File: config.mk
export PLATFORM = asap7
export DESIGN_NAME = adder_share_arbiter
export DESIGN_NICKNAME = d
export VERILOG_FILES = /design/src/rtl/adder_share_arbiter_pkg.sv /design/src/rtl/adder_share_arbiter_rr_arbiter.sv /design/src/rtl/adder_share_arbiter.sv
export SDC_FILE = /design/constraint.sdc
export NUM_CORES = 1
export LEC_CHECK = 0
export BUFFER_PORTS_ARGS = -buffer_cell BUFx2_ASAP7_75t_R
export CORE_MARGIN = 0.5
export CORE_UTILIZATION = 51
export CORNER = BC
export CTS_BUF_LIST = BUFx16f_ASAP7_75t_R
export DETAILED_ROUTE_END_ITERATION = 7
export MAX_ROUTING_LAYER = M5
export PLACE_DENSITY = 0.88
export SYNTH_ARGS = -nofsm -noshare
export SYNTH_HDL_FRONTEND = slang
export SYNTH_SLANG_ARGS = --single-unit
export TNS_END_PERCENT = 1
File: constraint.sdc
# times in ps, capacitances in fF
create_clock -name clk -period 390 [get_ports clk]
set_input_delay 19.5 -clock clk [delete_from_list [all_inputs] [get_ports clk]]
set_output_delay 19.5 -clock clk [all_outputs]
set_load 3 [all_outputs]
File: src/rtl/adder_share_arbiter_pkg.sv
// Shared types and default widths for the shared-adder arbiter.
// Requester state encodings and an index-width helper used by the top and arbiter.
package adder_share_arbiter_pkg;

  typedef enum logic [1:0] {
    ST_IDLE     = 2'd0,
    ST_INFLIGHT = 2'd1,
    ST_DONE     = 2'd2
  } req_state_e;

  localparam int ADD_W     = 26;
  localparam int ADD_SUM_W = ADD_W + 1;

  // A single requester still needs a 1-bit index so that port widths stay legal.
  function automatic int idx_width(input int n);
    return (n > 1) ? $clog2(n) : 1;
  endfunction

endpackage

File: src/rtl/adder_share_arbiter_rr_arbiter.sv
// Combinational round-robin arbiter: the search starts one past rr_ptr and wraps.
// Returns a one-hot grant, its index and a valid flag.
module rr_arbiter
  import adder_share_arbiter_pkg::*;
#(
  parameter int NREQ = 2,
  parameter int IDXW = idx_width(NREQ)
) (
  input  logic [NREQ-1:0] eligible,
  input  logic [IDXW-1:0] rr_ptr,
  output logic [NREQ-1:0] grant,
  output logic [IDXW-1:0] grant_idx,
  output logic            grant_valid
);

  logic [IDXW-1:0] cand;

  // The first eligible candidate in rotated order wins; later hits are ignored.
  always_comb begin
    grant       = '0;
    grant_idx   = '0;
    grant_valid = 1'b0;
    cand        = '0;
    for (int k = 1; k <= NREQ; k++) begin
      cand = IDXW'((int'(rr_ptr) + k) % NREQ);
      if (!grant_valid && eligible[cand]) begin
        grant_valid = 1'b1;
        grant[cand] = 1'b1;
        grant_idx   = cand;
      end
    end
  end

endmodule

File: src/rtl/adder_share_arbiter.sv
// Shares one external registered adder between NREQ requesters, tracks in-flight tags,
// and returns each sum through a per-requester one-entry buffer.
module adder_share_arbiter
  import adder_share_arbiter_pkg::*;
#(
  parameter int W    = ADD_W,
  parameter int NREQ = 2,
  parameter int LAT  = 2
) (
  input  logic                  clk,
  input  logic                  reset,
  input  logic [NREQ-1:0]       req_valid,
  output logic [NREQ-1:0]       req_ready,
  input  logic [NREQ*W-1:0]     req_a,
  input  logic [NREQ*W-1:0]     req_b,
  output logic [NREQ-1:0]       resp_valid,
  input  logic [NREQ-1:0]       resp_ready,
  output logic [NREQ*(W+1)-1:0] resp_sum,
  output logic [W-1:0]          add_a,
  output logic [W-1:0]          add_b,
  input  logic [W:0]            add_sum,
  output logic                  add_issue
);

  localparam int IDXW = idx_width(NREQ);

  req_state_e                state     [NREQ];
  req_state_e                state_nxt [NREQ];
  logic [NREQ-1:0]           eligible;
  logic [NREQ-1:0]           grant;
  logic [NREQ-1:0]           capture;
  logic [IDXW-1:0]           grant_idx;
  logic [IDXW-1:0]           rr_ptr;
  logic                      grant_valid;
  logic [LAT-1:0]            tag_vld;
  logic [LAT-1:0][IDXW-1:0]  tag_id;
  logic [NREQ-1:0][W:0]      sum_buf;

  // Eligibility uses the registered state, so a consume and a new request in the same cycle
  // only become grantable on the following cycle.
  always_comb begin
    eligible = '0;
    for (int i = 0; i < NREQ; i++) begin
      eligible[i] = !reset && req_valid[i] && (state[i] == ST_IDLE);
    end
  end

  rr_arbiter #(
    .NREQ (NREQ),
    .IDXW (IDXW)
  ) u_rr_arbiter (
    .eligible    (eligible),
    .rr_ptr      (rr_ptr),
    .grant       (grant),
    .grant_idx   (grant_idx),
    .grant_valid (grant_valid)
  );

  assign req_ready = grant;
  assign add_issue = grant_valid;

  always_comb begin
    add_a = '0;
    add_b = '0;
    if (grant_valid) begin
      add_a = req_a[int'(grant_idx)*W +: W];
      add_b = req_b[int'(grant_idx)*W +: W];
    end
  end

  // The last tag stage names the requester whose sum is currently on add_sum.
  always_comb begin
    for (int i = 0; i < NREQ; i++) begin
      state_nxt[i] = state[i];
      capture[i]   = tag_vld[LAT-1] && (tag_id[LAT-1] == IDXW'(i));
      case (state[i])
        ST_IDLE:     if (grant[i])      state_nxt[i] = ST_INFLIGHT;
        ST_INFLIGHT: if (capture[i])    state_nxt[i] = ST_DONE;
        ST_DONE:     if (resp_ready[i]) state_nxt[i] = ST_IDLE;
        default:                        state_nxt[i] = ST_IDLE;
      endcase
    end
  end

  // Falling edge, so that tags stay aligned with the adder's own input/output registers.
  always_ff @(negedge clk) begin
    if (reset) begin
      tag_vld <= '0;
      tag_id  <= '0;
      rr_ptr  <= IDXW'(NREQ - 1);
      sum_buf <= '0;
      for (int i = 0; i < NREQ; i++) state[i] <= ST_IDLE;
    end else begin
      tag_vld[0] <= grant_valid;
      tag_id[0]  <= grant_idx;
      for (int s = 1; s < LAT; s++) begin
        tag_vld[s] <= tag_vld[s-1];
        tag_id[s]  <= tag_id[s-1];
      end
      if (grant_valid) rr_ptr <= grant_idx;
      for (int i = 0; i < NREQ; i++) begin
        state[i] <= state_nxt[i];
        if ((state[i] == ST_INFLIGHT) && capture[i]) sum_buf[i] <= add_sum;
      end
    end
  end

  always_comb begin
    for (int i = 0; i < NREQ; i++) resp_valid[i] = (state[i] == ST_DONE);
  end

  assign resp_sum = sum_buf;

endmodule

==> Flow_metrics.wiki, run 1 <==
{| class="wikitable"
! Metric !! Value
|-
| Summed area of non-filler cells in the final layout || 83.18 um2
|-
| Critical path, cell by cell || BUFx3 -> AND5x2 -> BUFx3 -> BUFx12f -> OAI22x1 -> BUFx3
|-
| Wire length of the first global-routing pass || 2432 um
|-
| Top cell type's share of synthesized area || 31.37%
|-
| Worst slew pin tran || 145.8 ps
|-
| Dominant delay contributor by cell family on the critical path || buffers and inverters
|-
| Main area contributors after synthesis || DFFLQNx1, OAI22x1, INVx1, OA211x2, OR3x1
|-
| Master cell of the clock root buffer || BUFx16f
|-
| Minimum setup slack in the final design || -19.93 ps
|-
| GRT Max-Usage Layer || M2
|-
| Main flop type after synthesis || DFFLQNx1
|-
| Synth Cell Area || 58.57 um2
|-
| Unique cell type count in the Yosys netlist || 26
|-
| RD Place Congestion || 0.6668
|-
| Via density per instance || 6.792
|-
| Clock edge transition at the registers on the reported setup and hold paths || 8 ps
|-
| Register bit count reported by yosys || 63
|-
| Standard cell with the maximum stage delay on the critical path || DFFLQNx1
|-
| Die outline area || 137.3 um2
|-
| Global route total overflow || 0
|-
| M2 routing resource usage after global routing || 28.07%
|-
| Clock Tree Buf Depth || 2
|-
| Max capacitance violation total || 0
|-
| Number of instances in the placed design || 821
|-
| M4 usage || 5.065%
|-
| Power per standard cell area || 9657 nW/um2
|-
| Start-to-end type of the worst setup path || reg2out
|-
| Sinks on the clock net || 63
|-
| Vertical extent of the die || 11.72 um
|-
| Antenna-violating nets left || 0
|-
| DP HPWL || 1126 um
|-
| Delay of the slowest cell on the worst path || 44 ps
|-
| Stages on the worst setup path || 6
|-
| Maximum VDD drop || 6.350 mV
|-
| CTS tree || done
|-
| Number of cells on the worst reg-to-reg path || 3
|-
| Arrival time at the worst endpoint || 390 ps
|-
| Fill cell count || 525
|-
| Total I/O pin count || 248
|-
| Hold Path Class || reg2reg
|-
| Worst rel slew slack || 54.43%
|-
| Area of the core || 112.0 um2
|-
| Cell Rows || 39
|-
| Beginning of the worst register-to-register path || tag_vld[1]
|-
| Warning count from the yosys run || 1
|-
| Leakage Power || 0.05562 uW
|-
| Data required time of the critical path || 371 ps
|-
| Run status || finished with violations
|-
| End point of the critical path || add_a[4]
|-
| Multi-input logic area || 27.63 um2
|-
| Async S/R FF share, synth || 0%
|-
| Number of global-route vias before repair || 5741
|-
| Post-layout nets || 908
|-
| Routed length per placed instance || 1.817 um
|-
| Clock latency on the worst-skew pair || 37 ps
|-
| Crit. End Element || output port
|-
| Register area share after synthesis || 31.37%
|-
| Max FO, Critical Path || 10
|-
| Overall via count from detail_route || 5800
|-
| Fraction of final layout cells sized beyond drive strength 1 || 46.65%
|-
| Crit start category || flop
|-
| Quantity of I/O buffers inserted on ports || 247
|-
| Sum of buffers and inverters on the critical path || 4
|-
| Starting Density || 52.28%
|-
| Finished Layout Cells || 854
|-
| Die outline width || 11.72 um
|-
| Worst Skew || 3.042 ps
|-
| Register-to-register setup slack || 144 ps
|-
| Antenna cell count || 0
|-
| Mapped Nets || 667
|-
| Inserted Clock Buffers || 9
|-
| Cell count after synthesis || 530
|-
| Fin. Hold Viols || 0
|-
| Final Max Slew Viols || 0
|-
| Cell taking the most area after synthesis || DFFLQNx1
|-
| M3 usage in global routing || 26.77%
|-
| Violations in the final reports || setup timing
|-
| Worst path most repeated cell || BUFx3
|-
| Endpoint of the worst register-to-register path || resp_sum[49]
|-
| Number of failing setup endpoints in the final timing report || 54
|-
| Sequential cell area || 18.37 um2
|-
| 1st-iter DRT viols || 135
|-
| Post-placement cell area || 75.89 um2
|-
| Origin of the worst setup path || state[0][1]
|-
| Mean Syn Cell Area || 0.1105 um2
|-
| First drt pass iteration count || 4
|-
| DRC || 0
|-
| H-tree Lvls || 3
|-
| Pin count of the biggest net entering global routing || 63
|-
| Unrepaired setup endpoints after global routing || yes
|-
| Total routed wirelength || 1552 um
|-
| Area delta synth->final || 42.02%
|-
| All-Layer GR Usage || 17.42%
|}
-- synthesized netlist by cell type, types with 4 or more instances --
cell type  instances
INVx1            168
AO21x1            28
NOR3x1             4
OR3x1             54
BUFx12f            5
DFFLQNx1          63
OA211x2           54
BUFx2             34
BUFx3             13
OR5x1             28
OAI22x1           52
-- metrics by stage --
stage               TNS [ps]  hold WS, ps  total power [uW]  worst slack, ps  utilization, %
floorplan                  0        37.01             378.5            25.52               -
global placement           0        37.08             432.5            15.21           67.75
detailed placement         0        37.27             434.5            11.90           67.75
CTS                   -854.1        37.34             797.2           -17.98           73.06
global route           -1183        38.25             818.4           -24.60           74.25
finish                -939.5        36.38             803.3           -19.93           74.25
-- final cells by class --
cell class | instances | area share [%]
inverter | 169 | 8.940
clock buffer | 10 | 3.856
clock inverter | 6 | 0.3856
timing repair buffer | 286 | 28.78
multi-input combinational | 242 | 33.22
tap | 78 | 2.734
sequential | 63 | 22.09
-- worst min path at each step --
stage	startpoint	endpoint	slack [ps]	cells after the start
after global routing	tag_id[0]	tag_id[1]	38	1
after floorplan	tag_id[0]	tag_id[1]	37	1
after CTS	tag_id[0]	tag_id[1]	37	1
after global placement	tag_vld[0]	tag_vld[1]	37	1
after detailed placement	tag_id[0]	tag_id[1]	37	1
final	tag_vld[0]	tag_vld[1]	36	1
-- sequential cells by signal, indices dropped and copies added (netlist names) --
signal    flops
resp_sum     54
tag_vld       2
tag_id        2
rr_ptr        1
state         4
-- kinds of logic (layout without fill, tap and decap cells) --
| kind of cell | after synthesis | in the layout | synth area share [%] |
|---|---|---|---|
| and+or+nand+nor | 102 | 102 | 17.38 |
| buffers and inverters | 225 | 471 | 22.01 |
| DFF | 63 | 63 | 31.37 |
| AOI/OAI and AO/OA | 140 | 140 | 29.25 |
-- routing by layer --
metal	vias up	routed length, um
M7	-	0
M6	0	0
M5	0	98
M4	125	218
M3	551	725
M2	2873	508
M1	2251	-
-- repair_timing --
| action | 4_1_cts | 5_1_grt |
|---|---|---|
| endpoints found under the setup margin | 56 | 55 |
| pin swaps | 30 | 5 |
| hold buffers | 0 | 0 |
| setup buffers | 8 | 6 |
| gates resized for setup | 75 | 11 |
| gates cloned | 2 | 2 |
-- layout by cell type, fill, tap and decap left out --
| cell | n |
|---|---|
| BUFx2 | 194 |
| NOR3x1 | 4 |
| AO211x2 | 1 |
| AND2x2 | 2 |
| AOI21x1 | 2 |
| OA211x2 | 54 |
| OR4x2 | 1 |
| INVx2 | 3 |
| INVx1 | 170 |
| AND4x1 | 2 |
| AO21x1 | 28 |
| NOR2x1 | 3 |
| OAI22x1 | 52 |
| NAND2x1 | 3 |
| OR5x1 | 28 |
| OR3x1 | 54 |
| OA21x2 | 1 |
| BUFx6f | 15 |
| INVx3 | 2 |
| AND5x2 | 1 |
| AND3x1 | 3 |
| OAI21x1 | 2 |
| BUFx3 | 72 |
| DFFLQNx1 | 63 |
| BUFx16f | 10 |
| NAND3x2 | 1 |
| BUFx12f | 5 |
-- power by group --
| part | switching [uW] | leakage [uW] | internal, uW | total (uW) |
|---|---|---|---|---|
| Sequential | 4.63 | 0.0103 | 252 | 257 |
| Combinational | 100 | 0.0419 | 97.6 | 198 |
| Clock | 113 | 0.00342 | 236 | 349 |
No activity file was read; power rests on OpenSTA's default activity.
==> run 2, diff against run 1 <==
- ABC_AREA: unset -> 1
- CELL_PAD_IN_SITES_DETAIL_PLACEMENT: unset -> 1
- CELL_PAD_IN_SITES_GLOBAL_PLACEMENT: unset -> 1
- CORE_UTILIZATION: 51 -> 38
- GPL_TIMING_DRIVEN: unset -> 0
- PLACE_DENSITY: 0.88 -> unset
- PLACE_DENSITY_LB_ADDON: unset -> 0.1
==> run 2 against run 1 <==
- combinational power is 8% higher
- first-iteration DRC count decreased by 70%
- the flow still finishes with violations (setup timing)
- critical endpoint is now add_a[1]
- synthesized area increased by 13%
- largest cell class unchanged
==> Flow_metrics.wiki, run 2 <==
{| class="wikitable"
! Metric !! Value
|-
| Overall via count from detail_route || 5519 (-4.8%)
|-
| Number of failing setup endpoints in the final timing report || 53 (-1.9%)
|-
| Wire length of the first global-routing pass || 2669 um (+9.7%)
|-
| Die outline area || 201.0 um2 (+46%)
|-
| Source of the worst hold timing path || tag_id[0]
|-
| Via density per instance || 5.878 (-13%)
|-
| GRT Max-Usage Layer || M2
|-
| Top cell type's share of synthesized area || 27.85% (-3.5 points)
|-
| Inserted Clock Buffers || 9 (unchanged)
|-
| Arrival time at the worst endpoint || 402 ps (+11 ps)
|-
| Sum of buffers and inverters on the critical path || 3 (-1)
|-
| Fill cell count || 1366 (+160%)
|-
| Start-to-end type of the worst setup path || reg2out
|-
| Crit start category || flop
|-
| Pin count of the biggest net entering global routing || 11 (-83%)
|-
| Internal || 559.1 uW (-4.5%)
|-
| Main area contributors after synthesis || DFFLQNx1, NAND2x1, NOR3x1, AOI21x1, OAI21x1
|-
| Power per standard cell area || 8470 nW/um2 (-12%)
|-
| Worst path most repeated cell || BUFx6f
|-
| Number of instances in the placed design || 913 (+11%)
|-
| Max FO, Critical Path || 10 (unchanged)
|-
| Main flop type after synthesis || DFFLQNx1
|-
| Register area share after synthesis || 27.85% (-3.5 points)
|-
| Worst hold stages || 1 (unchanged)
|-
| Critical path, cell by cell || NAND2x2 -> BUFx6f -> NOR3x2 -> BUFx6f -> OAI21x1 -> NAND2x1 -> BUFx2
|-
| Beginning of the worst register-to-register path || state[0][1]
|-
| Endpoint of the worst register-to-register path || resp_sum[10]
|-
| Worst Skew || 2.680 ps (-0.3620 ps)
|-
| Clock latency on the worst-skew pair || 37 ps (about the same)
|-
| Total I/O pin count || 248 (unchanged)
|-
| Cell taking the most area after synthesis || DFFLQNx1
|-
| DRC || 0 (unchanged)
|-
| Most common library cells after synthesis || INVx1, NAND2x1, DFFLQNx1
|-
| Power share of the clock group || 40.3% (-3.2 points)
|-
| Worst slew pin tran || 69.31 ps (-76.52 ps)
|-
| Mean Syn Cell Area || 0.1155 um2 (+4.6%)
|-
| Number of global-route vias before repair || 5880 (+2.4%)
|-
| Antenna cell count || 0 (unchanged)
|-
| Unrepaired setup endpoints after global routing || yes
|-
| Minimum setup slack in the final design || -31.08 ps (-11.15 ps)
|-
| Area delta synth->final || 41.15%
|-
| Starting Density || 38.79% (-13 points)
|-
| Worst rel slew slack || 78.34% (+24 points)
|-
| Standard cell with the maximum stage delay on the critical path || DFFLQNx1
|-
| Post-placement cell area || 86.77 um2 (+14%)
|-
| Clock edge transition at the registers on the reported setup and hold paths || 7 ps (about the same)
|-
| Register-to-register setup slack || 200 ps (+56 ps)
|-
| Master cell of the clock root buffer || BUFx16f
|-
| Count of hold buffers inserted by post-cts repair || 0 (unchanged)
|-
| Warning count from the yosys run || 1 (unchanged)
|-
| Final hold slack || 38.14 ps (+1.758 ps)
|-
| Die outline width || 14.18 um (+21%)
|-
| Vertical extent of the die || 14.18 um (+21%)
|-
| Final Util || 54.76% (-19 points)
|-
| Area of the core || 170.1 um2 (+52%)
|-
| Switching share of power || 29.11% (+2.0 points)
|-
| Post-placement worst setup slack || -19.33 ps (-31.23 ps)
|-
| H-tree Lvls || 3 (unchanged)
|-
| Maximum VDD drop || 3.350 mV (-47%)
|-
| Max FFs per register || 54 (unchanged)
|-
| Worst-case hold path end point || tag_id[1]
|-
| M2 routing resource usage after global routing || 21.33% (-6.7 points)
|-
| 1st-iter DRT viols || 40 (-70%)
|-
| DP HPWL || 1396 um (+24%)
|-
| M3 usage in global routing || 21.00% (-5.8 points)
|-
| Violations in the final reports || setup timing
|-
| M4 usage || 3.288% (-1.8 points)
|-
| Most common cell in the netlist || INVx1
|-
| Run status || finished with violations
|-
| Async S/R FF share, synth || 0% (unchanged)
|-
| Crit. End Element || output port
|-
| Delay of the slowest cell on the worst path || 45 ps (about the same)
|-
| Register bit count reported by yosys || 63 (unchanged)
|-
| CTS tree || done
|-
| Total routed wirelength || 1675 um (+7.9%)
|-
| Most common cell after layout, fill and taps aside || BUFx2
|-
| Leading cell types in the layout, fill and taps excluded || BUFx2, INVx1, NAND2x1
|-
| Hold Path Class || reg2reg
|-
| Fraction of final layout cells sized beyond drive strength 1 || 44.96% (-1.7 points)
|-
| Clock Tree Buf Depth || 2 (unchanged)
|-
| Finished Layout Cells || 939 (+10%)
|-
| Number of cells on the worst reg-to-reg path || 6 (+3)
|-
| Logic pwr share || 27.2% (+2.6 points)
|-
| RD Place Congestion || 0.6004 (-10%)
|-
| Max capacitance violation total || 0 (unchanged)
|-
| Summed area of non-filler cells in the final layout || 93.12 um2 (+12%)
|-
| Quantity of I/O buffers inserted on ports || 246 (-0.40%)
|-
| Dominant delay contributor by cell family on the critical path || buffers and inverters
|-
| Antenna-violating nets left || 0 (unchanged)
|-
| Leakage Power || 0.05934 uW (+6.7%)
|-
| Routed length per placed instance || 1.784 um (-1.8%)
|-
| Post-layout nets || 978 (+7.7%)
|-
| Global route total overflow || 0 (unchanged)
|-
| Fin. Hold Viols || 0 (unchanged)
|-
| Sinks on the clock net || 63 (unchanged)
|-
| Final Max Slew Viols || 0 (unchanged)
|-
| Unique cell type count in the Yosys netlist || 18 (-31%)
|-
| Cell Rows || 48 (+23%)
|-
| Switching power total || 229.6 uW (+5.6%)
|-
| Mapped Nets || 708 (+6.1%)
|-
| Synth Cell Area || 65.98 um2 (+13%)
|-
| First drt pass iteration count || 3 (-1)
|-
| Cell count after synthesis || 571 (+7.7%)
|-
| Data required time of the critical path || 371 ps (about the same)
|-
| All-Layer GR Usage || 13.42% (-4.0 points)
|-
| Part of the total power dissipated in sequential elements || 32.6% (+0.7 points)
|}
run 2: changes by cell type in the layout (fill, tap and decap cells not counted), moves of 48 or more:
cell	before	now
OAI21x1	2	55
NOR3x1	4	52
AOI21x1	2	60
OR3x1	54	0
NAND2x1	3	109
OAI22x1	52	0
INVx1	170	115
OA21x2	1	54
OA211x2	54	0
run 2: worst max-delay path by stage:
| stage | start | endpoint | slack [ps] | depth (start not counted) |
|---|---|---|---|---|
| after floorplan | state[0][0] | add_a[0] | 8 | 7 |
| after global placement | state[0][0] | add_b[13] | -17 | 8 |
| after detailed placement | state[0][0] | add_b[13] | -19 | 8 |
| after CTS | state[0][1] | add_b[7] | -32 | 7 |
| after global routing | state[0][0] | add_b[7] | -40 | 7 |
| final | state[0][0] | add_a[1] | -31 | 7 |
run 2: repair_timing:
| item | 4_1_cts | 5_1_grt |
|---|---|---|
| setup buffers | 12 | 0 |
| endpoints found under the hold margin | 0 | 0 |
| gates cloned | 2 | 0 |
| pin swaps | 3 | 1 |
| endpoints found under the setup margin | 55 | 55 |
| resized for setup | 78 | 1 |
run 2: kinds of logic after synthesis:
kind of cell / after synthesis / synth area share, %
AOI/OAI and AO/OA: 172 / 29.08
and+or+nand+nor: 176 / 29.46
buffers and inverters: 160 / 13.61
DFF: 63 / 27.85
run 2: per-layer routing:
metal | up-vias | routed length, um
M1 | 2317 | -
M7 | - | 0
M4 | 139 | 156
M2 | 2759 | 597
M3 | 304 | 788
M6 | 0 | 0
M5 | 0 | 133
run 2: power groups by stage:
stage                     logic (uW)  registers (uW)  clock network (uW)
after floorplan                  129             261                   0
after global placement           193             262                   0
after detailed placement         195             262                   0
after CTS                        216             257                 322
after global routing             224             257                 330
final                            214             257                 317
run 2: stage by stage:
| step | total power [uW] | setup TNS [ps] |
|---|---|---|
| after CTS | 795.5 | -1543 |
| after global routing | 810.6 | -1948 |
| after detailed placement | 456.8 | -863.0 |
| final | 788.8 | -1489 |
| after global placement | 454.3 | -781.2 |
| after floorplan | 389.8 | 0 |
run 2: final cells by class:
class                   instances  area, um2  area share, %
plain buffers                  43      4.811          5.167
clock buffers                   9      2.887          3.100
clock inverters                 4     0.2333         0.2505
inverters                     116      5.088          5.464
multi-input cells             348      38.87          41.74
flip-flops and latches         63      18.37          19.73
well taps                      96      2.799          3.006
repair buffers                260      20.06          21.54
==> run 3, diff against run 2 <==
- ABC_AREA: 1 -> unset
- CORE_UTILIZATION: 38 -> 36
==> run 3 against run 2 <==
- the flow still finishes with violations (setup timing)
- combinational power fell by 7%
- setup slack improved by 4.1 ps
- cell area fell by 9.3%
- flip-flop and latch count did not move
- register-to-register slack improved by 10 ps
- worst hold slack lost 2.4 ps
- routed wire length grew 1.5%
- clock-buffer cell count stayed put
- core utilization shrank 2.3 points
- first-iteration DRC count grew to 2.9 times the previous value
- largest power group unchanged
- global-route usage grew 0.86 points
==> Flow_metrics.wiki, run 3 (synthesis results as in run 1) <==
{| class="wikitable"
! Metric !! Value
|-
| Run status || finished with violations
|-
| Worst slew pin tran || 52.08 ps (-17.24 ps)
|-
| Worst rel slew slack || 83.73% (+5.4 points)
|-
| Fill cell count || 1292 (-5.4%)
|-
| Global route total overflow || 0 (unchanged)
|-
| Summed area of non-filler cells in the final layout || 84.45 um2 (-9.3%)
|-
| Vertical extent of the die || 13.75 um (-3.0%)
|-
| DRC || 0 (unchanged)
|-
| Violations in the final reports || setup timing
|-
| Hold Path Class || reg2reg
|-
| Switching power total || 218.9 uW (-4.6%)
|-
| Post-placement worst setup slack || 2.860 ps (+22.19 ps)
|-
| Maximum VDD drop || 3.682 mV (+9.9%)
|-
| Endpoint of the worst register-to-register path || resp_sum[47]
|-
| Leakage Power || 0.05634 uW (-5.0%)
|-
| Worst path most repeated cell || BUFx3
|-
| Start-to-end type of the worst setup path || reg2out
|-
| M3 wirelength from detailed routing || 803 um (+1.9%)
|-
| Worst Skew || 2.943 ps (+0.2628 ps)
|-
| Routed length per placed instance || 1.906 um (+6.8%)
|-
| Origin of the worst setup path || state[0][3]
|-
| Power share of the clock group || 42.0% (+1.7 points)
|-
| Sum of buffers and inverters on the critical path || 4 (+1)
|-
| Unrepaired setup endpoints after global routing || yes
|-
| Total power draw || 782.3 uW (-0.81%)
|-
| Pin count of the biggest net entering global routing || 11 (unchanged)
|-
| Sinks on the clock net || 63 (unchanged)
|-
| End point of the critical path || add_a[11]
|-
| Die outline area || 189.2 um2 (-5.9%)
|-
| Max capacitance violation total || 0 (unchanged)
|-
| Total I/O pin count || 248 (unchanged)
|-
| Clock Tree Buf Depth || 2 (unchanged)
|-
| Switching share of power || 27.99% (-1.1 points)
|-
| Part of the total power dissipated in sequential elements || 32.6% (about the same)
|-
| Quantity of I/O buffers inserted on ports || 247 (+0.41%)
|-
| Die outline width || 13.75 um (-3.0%)
|-
| Routed length on M2 || 599 um (+0.34%)
|-
| H-tree Lvls || 3 (unchanged)
|-
| Delay of the slowest cell on the worst path || 37 ps (-8 ps)
|-
| Via density per instance || 6.390 (+8.7%)
|-
| First drt pass iteration count || 4 (+1)
|-
| Beginning of the worst register-to-register path || state[0][2]
|-
| Crit start category || flop
|-
| Internal || 563.3 uW (+0.76%)
|-
| Total routed wirelength || 1700 um (+1.5%)
|-
| Post-placement cell area || 79.32 um2 (-8.6%)
|-
| Stages on the worst setup path || 7 (unchanged)
|-
| Wire length of the first global-routing pass || 2736 um (+2.5%)
|-
| Clock edge transition at the registers on the reported setup and hold paths || 7 ps (about the same)
|-
| Antenna-violating nets left || 0 (unchanged)
|-
| Standard cell with the maximum stage delay on the critical path || DFFLQNx1
|-
| Clock latency on the worst-skew pair || 38 ps (about the same)
|-
| Number of cells on the worst reg-to-reg path || 7 (+1)
|-
| 1st-iter DRT viols || 116 (+190%)
|-
| RD Place Congestion || 0.6123 (+2.0%)
|-
| Area of the core || 161.0 um2 (-5.3%)
|-
| Power per standard cell area || 9264 nW/um2 (+9.4%)
|-
| DP HPWL || 1378 um (-1.2%)
|-
| Length of routed M4 wiring || 191 um (+22%)
|-
| Count of hold buffers inserted by post-cts repair || 0 (unchanged)
|-
| All-Layer GR Usage || 14.28% (+0.86 points)
|-
| Crit. End Element || output port
|-
| Data required time of the critical path || 371 ps (about the same)
|-
| Leading cell types in the layout, fill and taps excluded || BUFx2, INVx1, BUFx3
|-
| Most common cell after layout, fill and taps aside || BUFx2
|-
| Minimum setup slack in the final design || -26.95 ps (+4.129 ps)
|-
| Fraction of final layout cells sized beyond drive strength 1 || 47.99% (+3.0 points)
|-
| Final Max Slew Viols || 0 (unchanged)
|-
| Starting Density || 36.37% (-2.4 points)
|-
| Master cell of the clock root buffer || BUFx16f
|-
| Register-to-register setup slack || 210 ps (+10 ps)
|-
| Dominant delay contributor by cell family on the critical path || buffers and inverters
|-
| Number of failing setup endpoints in the final timing report || 54 (+1.9%)
|-
| Max FO, Critical Path || 10 (unchanged)
|-
| Antenna cell count || 0 (unchanged)
|-
| Cell Rows || 47 (-2.1%)
|-
| Inserted Clock Buffers || 9 (unchanged)
|-
| Arrival time at the worst endpoint || 397 ps (-4 ps)
|-
| Critical path, cell by cell || BUFx3 -> AND4x1 -> OR4x1 -> BUFx6f -> BUFx12f -> OAI22x1 -> BUFx3
|-
| Post-layout nets || 930 (-4.9%)
|-
| Area delta synth->final || 44.19%
|-
| Logic pwr share || 25.4% (-1.8 points)
|-
| Total negative slack for setup checks || -1253 ps (+235.9 ps)
|-
| Max FFs per register || 54 (unchanged)
|-
| Overall via count from detail_route || 5700 (+3.3%)
|-
| CTS tree || done
|-
| Fin. Hold Viols || 0 (unchanged)
|-
| Number of global-route vias before repair || 6109 (+3.9%)
|}
-- run 3: cell types whose count changed in the layout (fill, tap and decap cells not counted), moves of 53 or more --
cell / previous run / this run
NAND2x1: 109 / 3
OR3x1: 0 / 54
OA21x2: 54 / 1
OA211x2: 0 / 54
AOI21x1: 60 / 2
OAI21x1: 55 / 2
INVx1: 115 / 169
-- run 3: timing repair --
item                       in CTS  in global routing
resized for setup              76                  2
gates cloned                    2                  0
setup buffers                   3                  0
pin swaps                      43                  3
setup endpoints to repair      55                 56
-- run 3: area by class of cell --
cell class	count	area [um2]	share of cell area [%]
multi-input cells	242	27.31	32.34
repair buffers	252	19.26	22.81
flip-flops and latches	63	18.39	21.77
inverters	169	7.421	8.788
plain buffers	56	6.036	7.148
clock buffers	9	2.887	3.419
well taps	94	2.741	3.246
clock inverters	7	0.4082	0.4834
-- run 3: power by group through the flow --
stage	clock, uW	combinational (uW)	sequential, uW
final	329	199	255
after global routing	339	207	255
after CTS	330	200	255
after detailed placement	0	186	260
after global placement	0	184	260
after floorplan	0	119	259
-- run 3: routing by layer --
metal  part of all wire, %  vias up  global-route usage, %
M4                      11      139                  6.183
M5                     6.2        0                  4.560
M1                       -     2296                      -
M7                       0        -                      -
M6                       0        0                      -
M3                      47      370                  22.36
M2                      35     2895                  20.70
-- run 3: how the worst min path moves through the flow --
stage               from         to  slack, ps  cells past startpoint
2_1_floorplan  tag_id[0]  tag_id[1]         37                      1
3_5_place_dp   tag_id[0]  tag_id[1]         38                      1
5_1_grt        tag_id[0]  tag_id[1]         36                      1
3_3_place_gp   tag_id[0]  tag_id[1]         37                      1
4_1_cts        tag_id[0]  tag_id[1]         34                      1
6_report       tag_id[0]  tag_id[1]         36                      1
-- run 3: stage by stage --
stage / std cells / util (%) / hold slack [ps]
floorplan: 530 / - / 37.01
global placement: 871 / 49.25 / 37.24
detailed placement: 871 / 49.25 / 37.93
CTS: 892 / 52.41 / 33.66
global route: 892 / 52.44 / 36.12
finish: 892 / 52.44 / 35.77
